`config.mk`:
```
export PLATFORM = asap7
export DESIGN_NAME = seq_match_window_counter
export DESIGN_NICKNAME = d
export VERILOG_FILES = /design/src/rtl/seq_match_window_counter.sv
export SDC_FILE = /design/constraint.sdc
export NUM_CORES = 1
export LEC_CHECK = 0
export BUFFER_PORTS_ARGS = -buffer_cell BUFx2_ASAP7_75t_R
export CORE_MARGIN = 3
export CORE_UTILIZATION = 60
export CORNER = TC
export DETAILED_ROUTE_END_ITERATION = 12
export GPL_TIMING_DRIVEN = 0
export MAX_ROUTING_LAYER = M5
export PLACE_DENSITY = 0.84
export RECOVER_POWER = 100
export SLEW_MARGIN = 25
export SYNTH_ARGS = -nofsm -noshare
export SYNTH_HDL_FRONTEND = slang
export SYNTH_SLANG_ARGS = --single-unit
```
`constraint.sdc`:
```
# times in ps, capacitances in fF
create_clock -name clk -period 420 [get_ports clk]
set_input_delay 42 -clock clk [delete_from_list [all_inputs] [get_ports clk]]
set_output_delay 42 -clock clk [all_outputs]
set_load 0.5 [all_outputs]
```
`src/rtl/seq_match_window_counter.sv`:
```
// -----------------------------------------------------------------------------
// seq_match_window_counter
//
// Counts match pulses from the serial sequence detector over back-to-back
// windows of WINDOW bit-cycles and hands one saturating count report per
// window to the status/logging stage over a valid/ready interface. A report
// that arrives while the previous one is still unconsumed is dropped and the
// sticky ovf flag is raised.
//
// Optional feature (macro MATCH_GAP_EN): adds rpt_min_gap, the minimum
// distance in cycles between consecutive matches inside the reported window
// (all-ones when the window held fewer than two matches).
// -----------------------------------------------------------------------------
module seq_match_window_counter #(
    parameter int WINDOW = 16,
    parameter int CW     = 4,
    parameter int GW     = 5
) (
    input  logic          clk,
    input  logic          reset,
    input  logic          en,
    input  logic          match_in,
    input  logic          rpt_ready,
    output logic          rpt_valid,
    output logic [CW-1:0] rpt_count,
    output logic          rpt_sat,
    output logic          ovf
`ifdef MATCH_GAP_EN
    ,
    output logic [GW-1:0] rpt_min_gap
`endif
);

    localparam int            PW       = $clog2(WINDOW);
    localparam logic [PW-1:0] POS_LAST = PW'(WINDOW - 1);
    localparam logic [CW-1:0] CNT_MAX  = '1;

    // Reject configurations where the window is too short or a gap could
    // reach the all-ones "no gap" code.
    generate
        if (WINDOW < 2 || (1 << GW) <= WINDOW) begin : g_bad_params
            $error("seq_match_window_counter: need WINDOW >= 2 and 2**GW > WINDOW");
        end
    endgenerate

    typedef enum logic {
        IDLE,
        RUN
    } state_t;

    state_t        state;
    logic [PW-1:0] pos;
    logic [CW-1:0] cnt;
    logic          sat;

    logic          counting;
    logic          hit;
    logic          win_end;
    logic [CW-1:0] cnt_next;
    logic          sat_next;
    logic          load;
    logic          drop;

`ifdef MATCH_GAP_EN
    logic [PW-1:0] last_pos;
    logic          seen;
    logic [GW-1:0] min_gap;
    logic [GW-1:0] gap_cur;
    logic [GW-1:0] gap_next;
`endif

    // Per-cycle window arithmetic: what the count/sat (and min gap) become
    // once this cycle's match is included, and whether this is the last bit.
    always_comb begin
        // NOTE: every signal written here gets a default first so no path
        // leaves it unassigned, which would otherwise infer a latch.
        counting = (state == RUN) && en;
        hit      = counting && match_in;
        win_end  = counting && (pos == POS_LAST);
        cnt_next = cnt;
        sat_next = sat;
        if (hit) begin
            if (cnt == CNT_MAX) begin
                sat_next = 1'b1;
            end else begin
                cnt_next = cnt + 1'b1;
            end
        end
        load = win_end && (!rpt_valid || rpt_ready);
        drop = win_end && rpt_valid && !rpt_ready;
`ifdef MATCH_GAP_EN
        gap_cur  = GW'(pos) - GW'(last_pos);
        gap_next = min_gap;
        if (hit && seen && (gap_cur < min_gap)) begin
            gap_next = gap_cur;
        end
`endif
    end

    // Window FSM: IDLE holds the window cleared; RUN advances pos every cycle,
    // wraps at the last bit and discards the partial window when en drops.
    // NOTE: the asynchronous reset is in the sensitivity list so state clears
    // without waiting for a clock edge.
    always_ff @(posedge clk or posedge reset) begin
        if (reset) begin
            state <= IDLE;
            pos   <= '0;
            cnt   <= '0;
            sat   <= 1'b0;
        end else begin
            // NOTE: sequential state uses non-blocking assignments so every
            // register samples pre-edge values regardless of statement order.
            case (state)
                IDLE: begin
                    pos <= '0;
                    cnt <= '0;
                    sat <= 1'b0;
                    if (en) begin
                        state <= RUN;
                    end
                end
                RUN: begin
                    if (!en) begin
                        state <= IDLE;
                        pos   <= '0;
                        cnt   <= '0;
                        sat   <= 1'b0;
                    end else if (win_end) begin
                        pos <= '0;
                        cnt <= '0;
                        sat <= 1'b0;
                    end else begin
                        pos <= pos + 1'b1;
                        cnt <= cnt_next;
                        sat <= sat_next;
                    end
                end
                default: begin
                    state <= IDLE;
                end
            endcase
        end
    end

`ifdef MATCH_GAP_EN
    // Gap tracker: remembers the position of the last match in the current
    // window and folds each new distance into the running minimum.
    always_ff @(posedge clk or posedge reset) begin
        if (reset) begin
            last_pos <= '0;
            seen     <= 1'b0;
            min_gap  <= '1;
        end else if (!counting || win_end) begin
            last_pos <= '0;
            seen     <= 1'b0;
            min_gap  <= '1;
        end else if (hit) begin
            last_pos <= pos;
            seen     <= 1'b1;
            min_gap  <= gap_next;
        end
    end
`endif

    // Report register: loads at window end when empty or being consumed,
    // otherwise drops the new report and raises the sticky overflow flag.
    always_ff @(posedge clk or posedge reset) begin
        if (reset) begin
            rpt_valid   <= 1'b0;
            rpt_count   <= '0;
            rpt_sat     <= 1'b0;
            ovf         <= 1'b0;
`ifdef MATCH_GAP_EN
            rpt_min_gap <= '1;
`endif
        end else if (load) begin
            rpt_valid   <= 1'b1;
            rpt_count   <= cnt_next;
            rpt_sat     <= sat_next;
`ifdef MATCH_GAP_EN
            rpt_min_gap <= gap_next;
`endif
        end else begin
            if (rpt_valid && rpt_ready) begin
                rpt_valid <= 1'b0;
            end
            if (drop) begin
                ovf <= 1'b1;
            end
        end
    end

endmodule

```
`asap7_excerpts/config.mk`:
```
# Excerpt of asap7/config.mk
# A value set with ?= is a default, which the design's own settings replace.
export DONT_USE_CELLS          = *x1p*_ASAP7* *xp*_ASAP7*
export DONT_USE_CELLS          += SDF* ICG*
export IO_PLACER_H             ?= M4
export IO_PLACER_V             ?= M5
export MIN_ROUTING_LAYER       ?= M2
export MIN_CLK_ROUTING_LAYER   ?= M4
export MAX_ROUTING_LAYER       ?= M7
```
`asap7_excerpts/tech.lef`:
```
# Excerpt of asap7/lef/asap7_tech_1x_201209.lef
LAYER M1
  TYPE ROUTING ;
  DIRECTION VERTICAL ;
  PITCH 0.036 ;
  WIDTH 0.018 ;
END M1
LAYER M2
  TYPE ROUTING ;
  DIRECTION HORIZONTAL ;
  WIDTH 0.018 ;
  PITCH 0.045 0.036 ;
END M2
LAYER M3
  TYPE ROUTING ;
  DIRECTION VERTICAL ;
  PITCH 0.036 ;
  WIDTH 0.018 ;
END M3
LAYER M4
  TYPE ROUTING ;
  DIRECTION HORIZONTAL ;
  PITCH 0.048 ;
  WIDTH 0.024 ;
END M4
LAYER M5
  TYPE ROUTING ;
  DIRECTION VERTICAL ;
  PITCH 0.048 ;
  WIDTH 0.024 ;
END M5
LAYER M6
  TYPE ROUTING ;
  DIRECTION HORIZONTAL ;
  PITCH 0.064 ;
  WIDTH 0.032 ;
END M6
LAYER M7
  TYPE ROUTING ;
  DIRECTION VERTICAL ;
  PITCH 0.064 ;
  WIDTH 0.032 ;
  TYPE ROUTING ;
  DIRECTION VERTICAL ;
END M7
# Excerpt of asap7/lef/asap7sc7p5t_28_R_1x_220121a.lef
SITE asap7sc7p5t
  CLASS CORE ;
  SIZE 0.054 BY 0.270 ;
END asap7sc7p5t
```
`asap7_excerpts/setRC.tcl`:
```
# Excerpt of asap7/setRC.tcl
# Resistance in kohm and capacitance in fF, per um of wire. Final timing uses extracted values instead.
set_layer_rc -layer M2 -resistance 4.62311E-02 -capacitance 1.84542E-01
set_layer_rc -layer M3 -resistance 3.63251E-02 -capacitance 1.53955E-01
set_layer_rc -layer M4 -resistance 2.03083E-02 -capacitance 1.89434E-01
set_layer_rc -layer M5 -resistance 1.93005E-02 -capacitance 1.71593E-01
set_layer_rc -layer M6 -resistance 1.18619E-02 -capacitance 1.76146E-01
set_layer_rc -layer M7 -resistance 1.25311E-02 -capacitance 1.47030E-01
set_wire_rc -signal -resistance 3.23151E-02 -capacitance 1.73323E-01
set_wire_rc -clock -resistance 5.13971E-02 -capacitance 1.44549E-01
```
`asap7_excerpts/cells.lib`:
```
/* An excerpt, not the whole library; the values are those that the flow read. It holds, for a
   selection of cell families, the type with the most total area after synthesis of run 1. Some
   cells of the worst setup path after layout of run 1 are included. Delay tables are given for some
   arcs of that path. Of an arc's conditions, only those that set its delay on the path are kept.
   The other tables are samples, cut to their first index points. All files have the units and
   conditions of the first. Other cells, attributes and tables are omitted. */
/* asap7/lib/NLDM/asap7sc7p5t_INVBUF_RVT_TT_nldm_220122.lib.gz */
library (asap7sc7p5t_INVBUF_RVT_TT_nldm_211120) {
  delay_model : table_lookup;
  capacitive_load_unit (1,ff);
  leakage_power_unit : "1pW";
  time_unit : "1ps";
  voltage_unit : "1V";
  nom_temperature : 25;
  nom_voltage : 0.7;
  operating_conditions (PVT_0P7V_25C) {
    process : 1;
    temperature : 25;
    voltage : 0.7;
  }
  cell (INVx1_ASAP7_75t_R) {
    area : 0.04374;
    leakage_power () {
      value : 51.1588;
    }
    pin (Y) {
      direction : output;
      function : "!A";
    }
    pin (A) {
      direction : input;
      capacitance : 0.619928;
    }
  }
}
/* asap7/lib/NLDM/asap7sc7p5t_OA_RVT_TT_nldm_211120.lib.gz */
library (asap7sc7p5t_OA_RVT_TT_nldm_211120) {
  lu_table_template (delay_template_7x7_x1) {
    variable_1 : input_net_transition;
    variable_2 : total_output_net_capacitance;
  }
  cell (OA31x2_ASAP7_75t_R) {
    area : 0.2187;
    pin (Y) {
      direction : output;
      function : "(A1 * B1) + (A2 * B1) + (A3 * B1)";
      timing () {
        related_pin : "B1";
        timing_sense : positive_unate;
        timing_type : combinational;
        when : "(A1 * !A2 * !A3)";
        cell_rise (delay_template_7x7_x1) {
          index_1 ("5, 10, 20, 40, 80, 160, 320");
          index_2 ("1.44, 2.88, 5.76, 11.52, 23.04, 46.08, 92.16");
          values ( \
            "28.0152, 32.0195, 38.7886, 50.902, 74.0443, 119.833, 211.123", \
            "29.2704, 33.29, 40.0541, 52.1558, 75.3088, 121.079, 212.386", \
            "31.6388, 35.6605, 42.4149, 54.5222, 77.6727, 123.459, 214.757", \
            "36.2467, 40.287, 47.0183, 59.1363, 82.283, 128.078, 219.363", \
            "43.4751, 47.6243, 54.469, 66.7783, 89.9231, 135.701, 226.997", \
            "53.99, 58.3391, 65.3894, 77.7383, 101.383, 146.982, 238.216", \
            "67.4473, 72.3633, 79.8409, 92.3002, 115.667, 161.569, 253.229" \
          );
        }
      }
    }
    pin (A1) {
      direction : input;
      capacitance : 0.881756;
    }
    pin (A2) {
      direction : input;
      capacitance : 0.886317;
    }
    pin (A3) {
      direction : input;
      capacitance : 1.06364;
    }
    pin (B1) {
      direction : input;
      capacitance : 0.5018;
    }
  }
}
/* asap7/lib/NLDM/asap7sc7p5t_SEQ_RVT_TT_nldm_220123.lib */
library (asap7sc7p5t_SEQ_RVT_TT_nldm_220123) {
  power_lut_template (passive_power_template_7x1) {
    variable_1 : input_transition_time;
  }
  cell (DFFASRHQNx1_ASAP7_75t_R) {
    area : 0.37908;
    leakage_power () {
      value : 288.555;
    }
    pin (QN) {
      direction : output;
      function : "IQN";
    }
    pin (CLK) {
      direction : input;
      capacitance : 0.462899;
      internal_power () {
        when : "(!D * !RESETN * !SETN * !QN)";
        rise_power (passive_power_template_7x1) {
          index_1 ("5, 10");
          values ( \
            "0.267014, 0.264108" \
          );
        }
      }
    }
    pin (D) {
      direction : input;
      capacitance : 0.561679;
    }
    pin (RESETN) {
      direction : input;
      capacitance : 0.73979;
    }
    pin (SETN) {
      direction : input;
      capacitance : 1.07945;
    }
    ff (IQN,IQNN) {
      clear : "!SETN";
      clocked_on : "CLK";
      next_state : "!D";
      preset : "!RESETN";
    }
  }
}
/* asap7/lib/NLDM/asap7sc7p5t_SIMPLE_RVT_TT_nldm_211120.lib.gz */
library (asap7sc7p5t_SIMPLE_RVT_TT_nldm_211120) {
  lu_table_template (delay_template_7x7_x1) {
    variable_1 : input_net_transition;
    variable_2 : total_output_net_capacitance;
  }
  power_lut_template (power_template_7x7_x1) {
    variable_1 : input_transition_time;
    variable_2 : total_output_net_capacitance;
  }
  cell (AND3x1_ASAP7_75t_R) {
    area : 0.08748;
    leakage_power () {
      value : 100.76;
    }
    pin (Y) {
      direction : output;
      function : "(A * B * C)";
    }
    pin (A) {
      direction : input;
      capacitance : 0.589755;
    }
    pin (B) {
      direction : input;
      capacitance : 0.553015;
    }
    pin (C) {
      direction : input;
      capacitance : 0.55229;
    }
  }
  cell (NAND2x1_ASAP7_75t_R) {
    area : 0.08748;
    leakage_power () {
      value : 91.2355;
    }
    pin (Y) {
      direction : output;
      function : "(!A) + (!B)";
      timing () {
        related_pin : "B";
        timing_sense : negative_unate;
        timing_type : combinational;
        cell_rise (delay_template_7x7_x1) {
          index_1 ("5, 10, 20, 40, 80, 160, 320");
          index_2 ("0.72, 1.44, 2.88, 5.76, 11.52, 23.04, 46.08");
          values ( \
            "8.419, 11.4826, 17.3441, 28.825, 51.5979, 97.0323, 187.847", \
            "10.162, 13.1686, 19.0423, 30.5922, 53.3917, 98.8044, 189.635", \
            "13.3084, 16.7799, 22.6515, 34.1504, 57.0868, 102.469, 193.251", \
            "17.7759, 22.5123, 29.8862, 41.8162, 64.6018, 110.272, 200.694", \
            "24.1527, 30.6965, 40.686, 55.8825, 79.3889, 124.63, 215.237", \
            "33.4962, 42.2914, 56.0224, 77.1194, 108.249, 155.287, 246.146", \
            "47.5216, 58.9688, 78.0247, 106.629, 149.89, 212.137, 307.112" \
          );
        }
      }
      internal_power () {
        related_pin : "B";
        rise_power (power_template_7x7_x1) {
          index_1 ("5, 10, 20");
          index_2 ("0.72, 1.44, 2.88");
          values ( \
            "0.193895, 0.201608, 0.207855", \
            "0.186267, 0.19231, 0.1993", \
            "0.178721, 0.183319, 0.190284" \
          );
        }
      }
    }
    pin (A) {
      direction : input;
      capacitance : 0.990183;
    }
    pin (B) {
      direction : input;
      capacitance : 0.990331;
    }
  }
  cell (OR4x1_ASAP7_75t_R) {
    area : 0.10206;
    pin (Y) {
      direction : output;
      function : "(A) + (B) + (C) + (D)";
      timing () {
        related_pin : "C";
        timing_sense : positive_unate;
        timing_type : combinational;
        cell_fall (delay_template_7x7_x1) {
          index_1 ("5, 10, 20, 40, 80, 160, 320");
          index_2 ("0.72, 1.44, 2.88, 5.76, 11.52, 23.04, 46.08");
          values ( \
            "35.9731, 40.037, 46.6531, 57.6871, 77.3839, 115.103, 189.812", \
            "37.0221, 41.0928, 47.6996, 58.7343, 78.4318, 116.153, 190.878", \
            "39.0437, 43.1296, 49.7185, 60.7637, 80.4681, 118.192, 192.902", \
            "42.902, 46.9748, 53.553, 64.5761, 84.3151, 121.999, 196.723", \
            "48.9047, 53.1594, 59.9944, 71.2785, 91.1183, 128.847, 203.599", \
            "57.799, 62.252, 69.3914, 80.9664, 101.113, 139.253, 214.079", \
            "72.4638, 77.395, 85.0351, 97.0847, 117.632, 155.857, 231.049" \
          );
        }
      }
    }
    pin (A) {
      direction : input;
      capacitance : 0.596175;
    }
    pin (B) {
      direction : input;
      capacitance : 0.551855;
    }
    pin (C) {
      direction : input;
      capacitance : 0.547777;
    }
    pin (D) {
      direction : input;
      capacitance : 0.567232;
    }
  }
}
```
== After elaboration in Yosys (flattened, before gate mapping) ==
Index checks and enable logic that the tools add are counted.
Storage, ports and cells
  output and inout bits: 7
  register bits: 17
Cells by class
  equal/unequal tests: 2
  add/subtract/negate cells: 2
  muxes and demuxes: 16
  reduce and logical (&&, ||, !) cells: 12
  bitwise gates (word level): 2
Operator list (count)
  two-way mux 4 bit: 6
  one-hot mux 4 bit (2 select lines): 2
  adder 4 x 1 -> 4 bit, second input constant: 2
  == test 4 bit, second input constant: 2
  logical AND 1 bit: 7
  two-way mux 1 bit: 7
  zero test 1 bit: 2
  NOT 1 bit: 2
  one-hot mux 1 bit (2 select lines): 1
  AND reduction 2 bit: 1
  nonzero test 2 bit: 1
  logical OR 1 bit: 1

== Longest topological paths before layout ==
Gate-level depths: netlist of run 1.
  word-level depth: 6
  gate-level depth with buffers: 5

== Least setup slack after synthesis of run 1 ==
Ideal clock, no wire load.
  kind: reg-to-reg
  start: reg pos[0]
  end: reg rpt_count[0]
  path slack: 178.6 ps
  period minus slack after synthesis: 241.4 ps
  library setup time: 19.0 ps
  stages on the path, launching flop included: 6
  path buffers: 1
  arrival: 222.4 ps
  required time: 401.0 ps
  cells stage by stage: DFFASRHQNx1 OR4x1 OR4x1 BUFx6f NAND2x1 OA31x2
On the way
  cells in the longest elaborated chain, start to end: 3
Ends and longest elaborated chain
  start: declaration: line 52  | logic [PW-1:0] pos;
  start signal: assignment: line 133  | pos <= pos + 1'b1;
  == test 4 bit: line 79  | win_end = counting && (pos == POS_LAST);
  logical AND 1 bit: line 79
  logical AND 1 bit: line 89  | load = win_end && (!rpt_valid || rpt_ready);
  end signal: assignment: line 178  | rpt_count <= cnt_next;
  end: declaration: line 25  | output logic [CW-1:0] rpt_count,
Every way passes these cells.
A chain may end at the register's enable or synchronous reset.

== Worst setup path after layout of run 1 ==
  start: reg pos[0]
  end: reg rpt_count[1]
Same word-level chain as after synthesis.

== Cells and area after synthesis of run 1, for the excerpt's cell types ==
Instances and area
  DFFASRHQNx1: count 17, area 6.444 µm²
  NAND2x1: count 7, area 0.612 µm²
  INVx1: count 13, area 0.569 µm²
  AND3x1: count 6, area 0.525 µm²
  OA31x2: count 2, area 0.437 µm²
  OR4x1: count 3, area 0.306 µm²
  types not in the excerpt (15): count 28, area 2.960 µm²
  all cells: count 76, area 11.854 µm²

== Slew, load and delay along the final worst setup path of run 1 ==
Loads are pin plus wire capacitance. Wire resistance can move a delay away from a plain table lookup.
Launch
  kind: reg-to-reg
  launch clock arrival: 44.3 ps
Arcs
  DFFASRHQNx1: timing arc CLK -> QN, edges rise -> fall, wire delay to the input 0.0 ps, input slew 29.0 ps, load capacitance 4.05 fF, arc delay 80.1 ps
  OR4x1: timing arc B -> Y, edges fall -> fall, wire delay to the input 0.5 ps, input slew 47.7 ps, load capacitance 2.06 fF, arc delay 50.4 ps
  OR4x1: timing arc C -> Y, edges fall -> fall, wire delay to the input 0.3 ps, input slew 24.5 ps, load capacitance 0.56 fF, arc delay 39.0 ps
  BUFx2: timing arc A -> Y, edges fall -> fall, wire delay to the input 0.0 ps, input slew 12.9 ps, load capacitance 10.28 fF, arc delay 35.7 ps
  NAND2x1: timing arc B -> Y, edges fall -> rise, wire delay to the input 2.0 ps, input slew 42.8 ps, load capacitance 0.65 fF, arc delay 17.7 ps
  OA31x2: timing arc B1 -> Y, edges rise -> rise, wire delay to the input 0.1 ps, input slew 18.4 ps, load capacitance 0.64 fF, arc delay 29.0 ps
End of the path
  arrival: 299.2 ps
  required time: 449.1 ps
  path slack: 149.9 ps

==> results of run 1 <==
critical path, delay by kind of cell (launching register included):
family,cells,cell delay [ps]
flops,1,80
buf+inv,1,36
compound gates,1,29
simple gates,3,107
area by class of cell:
cell class              instances  area share
flip-flops and latches         17       0.442
multi-input cells              44       0.319
well taps                      30      0.0600
repair buffers                 11      0.0550
tie cells                      17      0.0510
inverters                      13      0.0390
clock buffers                   4      0.0290
plain buffers                   1     0.00500
cell families (layout without fill, tap and decap cells):
logic type	count (synthesis)	count (layout)	share of synthesized area
AO/OA/AOI/OAI	12	12	0.130
XOR/XNOR	3	3	0.0406
buffers and inverters	14	29	0.0603
flip-flops	17	17	0.544
other	1	17	0.00369
AND/OR/NAND/NOR	29	29	0.221
worst min-delay path by stage:
stage | startpoint | endpoint | slack, ps | cells after the start
2_1_floorplan | en | state | 32 | 0
3_3_place_gp | ovf | ovf | 55 | 1
3_5_place_dp | ovf | ovf | 56 | 1
4_1_cts | en | state | 2 | 1
5_1_grt | en | state | 0.9 | 1
6_report | en | state | 3 | 1
registers in the layout, summed over array words and instances, names as in the netlist:
name and flops:
cnt 4, pos 4, rpt_count 4, ovf 1, rpt_sat 1, rpt_valid 1, sat 1, state 1
where the power goes:
part / total, uW / leakage (uW) / switching (uW) / internal [uW]
combinational: 5.85 / 0.00677 / 3.80 / 2.04
clock: 32.4 / 0.000512 / 15.0 / 17.3
sequential: 32.8 / 0.00277 / 0.803 / 32.0
total: 71.0 / 0.0101 / 19.6 / 51.4
through the flow:
stage          instance area [um2]  cells  total power [uW]  utilization  setup slack [ps]
6_report                      14.6    137              71.0        0.823               150
4_1_cts                       14.7    137              71.4        0.827               162
5_1_grt                       14.6    137              73.3        0.823               143
3_5_place_dp                  14.2    133              39.8        0.803               168
3_3_place_gp                  14.2    133              39.7        0.803               170
2_1_floorplan                 12.6     92              38.1            -               179
routing by layer:
| metal | GRT usage | share of wire | vias to the layer above |
|---|---|---|---|
| M2 | 0.0448 | 0.39 | 392 |
| M6 | - | 0 | 0 |
| M1 | - | - | 292 |
| M3 | 0.0433 | 0.46 | 29 |
| M5 | 0.0128 | 0.057 | 0 |
| M7 | - | 0 | - |
| M4 | 0.0123 | 0.078 | 13 |
cells in the mapped netlist:
cell type    number
AND2x2            3
NAND2x1           7
TIEHIx1           1
XNOR2x2           1
AND4x1            1
OA31x2            2
OAI21x1           3
NOR2x1            3
OR3x1             3
INVx1            13
AOI21x1           1
OA21x2            4
AND5x1            1
XOR2x2            2
AND3x1            6
AO22x2            1
DFFASRHQNx1      17
OR4x1             3
BUFx6f            1
AO21x1            1
OR2x2             2
==> qor.yml, run 1 <==
setup_path:
  cp_slowest_cell: "DFFASRHQNx1"
  cp-end-kind: "flip-flop"
  r2r-end: "rpt_count[1]"
  crit_end: "rpt_count[1]"
  rrSetupSlack_ps: 150
  reg2reg_depth: 5
  max_stage_delay_ps: 80
  reg2reg_from: "pos[0]"
  path_common_cell: "OR4x1"
  crit_fanout: 10
  required_ps: 449
  critical_path_class: "reg2reg"
  worst_setup_path_start_kind: "flip-flop"
  startpoint: "pos[0]"
  crit_arrival_ps: 299
  path_cells: "OR4x1, OR4x1, BUFx2, NAND2x1, OA31x2"
synth:
  yosys_warnings: 1
  ys_seq_elements: 17
  synthesis.area_um2: 11.9
  netlist.area_leader.share: 0.544
  seq_area_frac_synth: 0.544
  ys_types: 21
  synth_area_leader_cell: "DFFASRHQNx1"
  syn_avg_cell_area_um2: 0.156
  synthTopCellsByArea: "DFFASRHQNx1, NAND2x1, INVx1"
  synth_cells: 76
drt:
  m4_length_um: 15
  wl_per_cell_um: 1.41
  m3_length_um: 89
  detail-route-antenna-nets: 0
  wl_um: 193
  vias: 726
  viasPerCell: 5.30
  drc: 0
  drtPass1Iterations: 3
  drt_first_iter_violations: 12
  m2_length_um: 76
cells_and_area:
  drive_above_1_share: 0.290
  layout_common_cells: "DFFASRHQNx1, TIEHIx1, BUFx2"
  syn2layout_area_growth_pct: 23.0
  seqCellArea_um2: 6.44
  n_fill_cell: 83
  fin_nets: 113
  diodes: 0
  multiInputGateArea_um2: 4.65
die:
  die_w_um: 10.4
  start_util: 0.669
  die-height_um: 10.4
  core_um2: 17.7
  pin_count: 12
  die-area_um2: 109
  row_count: 15
sta:
  layout_min_cycle_time_ps: 270
  tns_ps: 0
  rsz0062_at_grt: "false"
  finalSetupViolations: 0
  hold_ws_ps: 3.02
  slew_violations: 0
  skew_ps: 3.64
  hold_viol_final: 0
  fmax_mhz: 3700
  slew_headroom: 0.574
  tightest_slew_ps: 136
  finalCritPeriodShare: 0.643
placed_design:
  portBuffers: 11
  hpwl_um: 154
  place_congestion: 0.544
pwr:
  irDropWorstVdd_v: 0.00206
  power_density_nw_per_um2: 4870
  p_leak_uw: 0.0101
global_routing:
  grt_pass1_vias: 714
  grt_usage: 0.0300
  grt_max_degree: 18
  grt_pass1_wl_um: 322
  grt_overflow_total: 0
clocking:
  clockRootBuffer: "BUFx2"
  numCtsBuffers: 3
  cts_buffer_depth: 2
  cts_hold_buf: 0
  tritoncts: "built"
  htree_levels: 1
  postCtsSetupBuffers: 0
  clkSinkCount: 17
  clk_latency_ps: 45
  cts.clk_slew.worst_paths_ps: 29
  post_cts_resized: 0
run_status:
  run_status: "complete, no violations"
run:
  drv_cap: 0
min_path:
  min_path_type: "in2reg"
No activity file was read; power rests on OpenSTA's default activity.
==> run 2, diff against run 1 <==
ABC_AREA = 1   (was default)
CORE_UTILIZATION = 51   (was 60)
PLACE_DENSITY = 0.76   (was 0.84)
clock period = 221 ps   (was 420 ps; I/O delays follow)
==> run 2 against run 1 <==
Final area rose by 11%. Global-route usage fell by 0.22 points. Via count grew 7.2%. Total power grew 78%. Synthesized cell count increased by 14%. Sequential share of layout area shrank 4.5 points. Clock skew rose by 1.2 ps. Routed wire length grew 2.6%. Cell count increased by 14%. Maximum frequency up 29%. Critical path type unchanged. Largest cell class unchanged.
==> qor.yml, run 2 <==
synth:
  synthTopCellsByArea: "DFFASRHQNx1, OAI21x1, NOR2x1"
  ys_seq_elements: 17
  synth_cells: 87
  netlist.area_leader.share: 0.493
  seq_area_frac_synth: 0.493
  synth_common_cells: "DFFASRHQNx1, INVx1, NOR2x1"
  yosys_warnings: 1
  syn_avg_cell_area_um2: 0.150
  async_reset_ff_frac: 1.00
  synth_most_common_cell: "DFFASRHQNx1"
  synth_area_leader_cell: "DFFASRHQNx1"
  synth_ff_type: "DFFASRHQNx1"
  synthesis.area_um2: 13.1
  ys_types: 18
cells_and_area:
  syn2layout_area_growth_pct: 24.3
  n_fill_cell: 127
  fin_nets: 128
  final_cells: 156
  drive_above_1_share: 0.262
  diodes: 0
  fin_area_um2: 16.2
  layout_common_cells: "DFFASRHQNx1, TIEHIx1, INVx1, BUFx2, NOR2x1"
  reg_top3: "cnt: 4 flops, pos: 4 flops, rpt_count: 4 flops"
pwr:
  p_leak_uw: 0.0108
  power_density_nw_per_um2: 7800
  finalPower_uw: 127
  irDropWorstVdd_v: 0.00329
clocking:
  tritoncts: "built"
  clk_latency_ps: 45
  clockRootBuffer: "BUFx2"
  clkSinkCount: 17
  post_cts_resized: 0
  cts.clk_slew.worst_paths_ps: 31
  numCtsBuffers: 3
  cts_buffer_depth: 2
  htree_levels: 1
die:
  die-height_um: 11.1
  die_w_um: 11.1
  row_count: 17
  start_util: 0.567
  die-area_um2: 122
  core_um2: 23.1
  pin_count: 12
global_routing:
  use_m2: 0.0431
  busiest_layer: "M2"
  grt_use_m3: 0.0410
  grt_max_degree: 18
  grt_pass1_wl_um: 339
  gr-usage-m4: 0.0110
  grt_overflow_total: 0
  grt_pass1_vias: 753
  grt_usage: 0.0278
sta:
  hold_viol_final: 0
  fmax_mhz: 4770
  slew_headroom: 0.567
  slew_violations: 0
  skew_ps: 4.88
  rsz0062_at_grt: "false"
  setup_slack_ps: 11.5
  layout_min_cycle_time_ps: 210
  finalSetupViolations: 0
  tns_ps: 0
  finalCritPeriodShare: 0.948
  tightest_slew_ps: 139
placed_design:
  dp_cells: 148
  placed_cell_area_um2: 15.6
  place_ws_ps: 5.23
  portBuffers: 11
  hpwl_um: 169
  place_congestion: 0.493
drt:
  drc: 0
  wl_per_cell_um: 1.27
  vias: 778
  drt_first_iter_violations: 16
  viasPerCell: 4.99
  detail-route-antenna-nets: 0
  drtPass1Iterations: 2
  wl_um: 198
setup_path:
  worst_setup_path_start_kind: "flip-flop"
  cp-end-kind: "flip-flop"
  crit_fanout: 4
  crit_arrival_ps: 235
  critical_path_class: "reg2reg"
  required_ps: 247
run_status:
  run_status: "complete, no violations"
min_path:
  min_path_type: "in2async"
run:
  drv_cap: 0
[run 2: cell count changes in the layout (fill, tap and decap cells not counted), sizes merged, moves of 3 or more]
cell | before | now
OR4 | 3 | 0
OAI21 | 3 | 13
BUF | 16 | 19
INV | 13 | 19
NOR2 | 3 | 16
AND3 | 6 | 1
NAND3 | 0 | 3
OR3 | 3 | 0
[run 2: worst paths after layout]
| check | from | end | slack [ps] | depth (start not counted) |
|---|---|---|---|---|
| setup / recovery | cnt[1] | rpt_count[3] | 11 | 6 |
| hold / removal | reset | cnt[0] | 5 | 2 |
| setup reg to reg | cnt[1] | rpt_count[3] | 11 | 6 |
| hold reg to reg | pos[3] | pos[3] | 60 | 1 |
| max in group asynchronous | reset | rpt_count[3] | 188 | 2 |
| min in group clk | en | state | 15 | 3 |
[run 2: per-stage QoR]
step	util	hold slack, ps
after CTS	0.700	6.61
after global routing	0.705	8.89
after detailed placement	0.675	34.1
after global placement	0.675	33.7
after floorplan	-	11.7
final	0.705	4.56
[run 2: critical path, cell delays in order, from the launching register on]
cell         delay (ps)
DFFASRHQNx1          72
NOR2x1               29
INVx1                22
NOR2x1               20
NAND2x2              13
AND2x4               22
OAI21x1              12
[run 2: cells by family after synthesis]
| kind of cell | after synthesis | synth area share |
|---|---|---|
| simple gates | 29 | 0.258 |
| compound gates | 21 | 0.179 |
| buf+inv | 19 | 0.0670 |
| flops | 17 | 0.493 |
| other cells | 1 | 0.00335 |
[run 2: layout make-up]
| type | count | area, um2 | area share |
|---|---|---|---|
| tap | 34 | 0.991 | 0.0610 |
| timing repair buffer | 15 | 1.12 | 0.0691 |
| tie | 17 | 0.744 | 0.0458 |
| clock buffer | 4 | 0.423 | 0.0260 |
| inverter | 19 | 0.875 | 0.0539 |
| sequential | 17 | 6.44 | 0.397 |
| multi-input combinational | 50 | 5.64 | 0.347 |
[run 2: timing repair]
| item | 4_1_cts | 5_1_grt |
|---|---|---|
| hold endpoints to repair | 1 | 0 |
| setup buffers | 0 | 2 |
| hold buffers | 2 | 0 |
| setup endpoints to repair | 0 | 2 |
[run 2: report_power, final]
group	internal (uW)	switching [uW]	leakage (uW)
clock network	32.9	28.2	0.000512
logic	3.28	9.61	0.00789
registers	51.9	0.877	0.00244
[run 2: layer usage]
| layer | wire, um | vias to the layer above |
|---|---|---|
| M1 | - | 318 |
| M2 | 75 | 422 |
| M3 | 96 | 26 |
| M4 | 15 | 12 |
| M5 | 10 | 0 |
| M6 | 0 | 0 |
| M7 | 0 | - |
==> run 3, diff against run 2 <==
ABC_AREA = 0   (was 1)
CORE_UTILIZATION = 50   (was 51)
PLACE_DENSITY = 0.75   (was 0.76)
==> run 3 against run 2 <==
The run now ends with negative setup slack unresolved. Cell count is 4.5% lower. Utilization is 1.1 points lower. Final area fell by 5.7%. Non-clock buffer count is 5 higher. Count of clock-buffer cells in the layout unchanged. Hold slack got worse by 1.0 ps. Sequential power increased by 17%. Worst setup slack got worse by 28 ps. Maximum frequency fell by 12%. Critical endpoint is now rpt_count[1]. Largest power group is now sequential cells. Highest routed layer unchanged.
==> qor.yml, run 3 (synthesis gave the netlist of run 1 again) <==
cells_and_area:
  drive_above_1_share: 0.339
  syn2layout_area_growth_pct: 29.1
  layout_common_cells: "BUFx2, DFFASRHQNx1, TIEHIx1"
  diodes: 0
  n_fill_cell: 109
  reg_top3: "cnt: 4 flops, pos: 4 flops, rpt_count: 4 flops"
  fin_area_um2: 15.3
  fin_util: 0.694
  final_cells: 149
  fin_nets: 121
min_path:
  hold_start: "rpt_ready"
  holdPathEnd: "rpt_valid"
  min_path_type: "in2reg"
  hold_path_depth: 3
global_routing:
  grt_pass1_vias: 692
  grt_overflow_total: 0
  grt_usage: 0.0271
  grt_max_degree: 18
  grt_pass1_wl_um: 327
setup_path:
  crit_arrival_ps: 266
  required_ps: 249
  reg2reg_depth: 5
  critical_path_class: "reg2reg"
  worst_setup_path_start_kind: "flip-flop"
  reg2reg_from: "pos[2]"
  r2r-end: "rpt_count[1]"
  startpoint: "pos[2]"
  cp-end-kind: "flip-flop"
  crit_fanout: 9
  rrSetupSlack_ps: -17
pwr:
  power_density_nw_per_um2: 7880
  p_sw_frac: 0.301
  combPwrFrac: 0.108
  irDropWorstVdd_v: 0.00324
  p_leak_uw: 0.0114
  pwr-share-clk: 0.378
  power.share.sequential: 0.513
  p_switching_uw: 36.3
  internal-power_uw: 84.3
die:
  pin_count: 12
  start_util: 0.537
  die-area_um2: 118
  die-height_um: 10.9
  die_w_um: 10.9
  row_count: 17
  core_um2: 22.1
clocking:
  clockRootBuffer: "BUFx2"
  numCtsBuffers: 3
  cts.clk_slew.worst_paths_ps: 29
  htree_levels: 1
  tritoncts: "built"
  cts_buffer_depth: 2
  clk_latency_ps: 44
  clkSinkCount: 17
  post_cts_resized: 0
sta:
  slew_violations: 0
  slew_headroom: 0.565
  rsz0062_at_grt: "true"
  skew_ps: 3.34
  layout_min_cycle_time_ps: 238
  finalSetupViolations: 5
  tightest_slew_ps: 139
  hold_viol_final: 0
  finalCritPeriodShare: 1.08
  fmax_mhz: 4200
  setup_slack_ps: -17.0
run:
  drv_cap: 0
drt:
  drt_first_iter_violations: 6
  viasPerCell: 5.10
  vias: 760
  drtPass1Iterations: 2
  drc: 0
  detail-route-antenna-nets: 0
  wl_um: 202
  wl_per_cell_um: 1.36
placed_design:
  dp_cells: 137
  place_congestion: 0.504
  placed_cell_area_um2: 14.3
  place_ws_ps: -25.9
  hpwl_um: 146
  portBuffers: 11
run_status:
  run_status: "finished with violations"
  violations: "negative setup slack"
## run 3: power groups by stage
stage	clock network, uW	registers (uW)	logic, uW
floorplan	0	64.3	8.00
global placement	0	64.4	11.1
detailed placement	0	64.5	11.2
CTS	46.5	61.9	12.8
global route	49.9	62.0	13.9
finish	45.7	62.0	13.1
## run 3: area by class of cell
| cell class | count | area [um2] | share of cell area |
|---|---|---|---|
| tie | 17 | 0.744 | 0.0486 |
| sequential | 17 | 6.44 | 0.421 |
| timing repair buffer | 19 | 1.47 | 0.0962 |
| tap | 34 | 0.991 | 0.0648 |
| clock buffer | 4 | 0.292 | 0.0190 |
| inverter | 13 | 0.569 | 0.0371 |
| buffer | 1 | 0.146 | 0.00952 |
| multi-input combinational | 44 | 4.65 | 0.304 |
## run 3: worst max-delay path by stage
stage | to | slack [ps] | cells past startpoint
after detailed placement | rpt_count[1] | -26 | 5
final | rpt_count[1] | -17 | 5
after floorplan | rpt_count[0] | -18 | 5
after global routing | rpt_count[0] | -22 | 5
after global placement | rpt_count[1] | -25 | 5
after CTS | rpt_count[1] | -15 | 5
## run 3: layer usage
metal  routed length [um]  vias to the layer above  part of all wire  track usage
M3                     83                       39              0.41       0.0343
M7                      0                        -                 0            -
M5                      6                        0             0.030      0.00667
M2                     92                      406              0.46       0.0490
M4                     19                        7             0.094       0.0126
M6                      0                        0                 0            -
M1                      -                      308                 -            -
## run 3: critical path, cell delays in order (launching register included)
cell and delay (ps):
DFFASRHQNx1 67, OR4x1 47, OR4x1 41, BUFx6f 24, NAND2x1 12, OA31x2 29
## run 3: what timing repair did
item / in CTS / in global routing
hold buffers: 1 / 1
hold endpoints to repair: 1 / 1
setup endpoints to repair: 5 / 6
pin swaps: 1 / 1
setup buffers: 5 / 1
## run 3: metrics by stage
step                hold slack, ps  TNS (ps)  power [uW]
floorplan                     11.7     -71.8        72.3
global placement              36.7      -109        75.6
detailed placement            37.0      -112        75.6
CTS                          0.173     -56.6         121
global route                  1.50     -96.7         126
finish                        3.55     -66.2         121
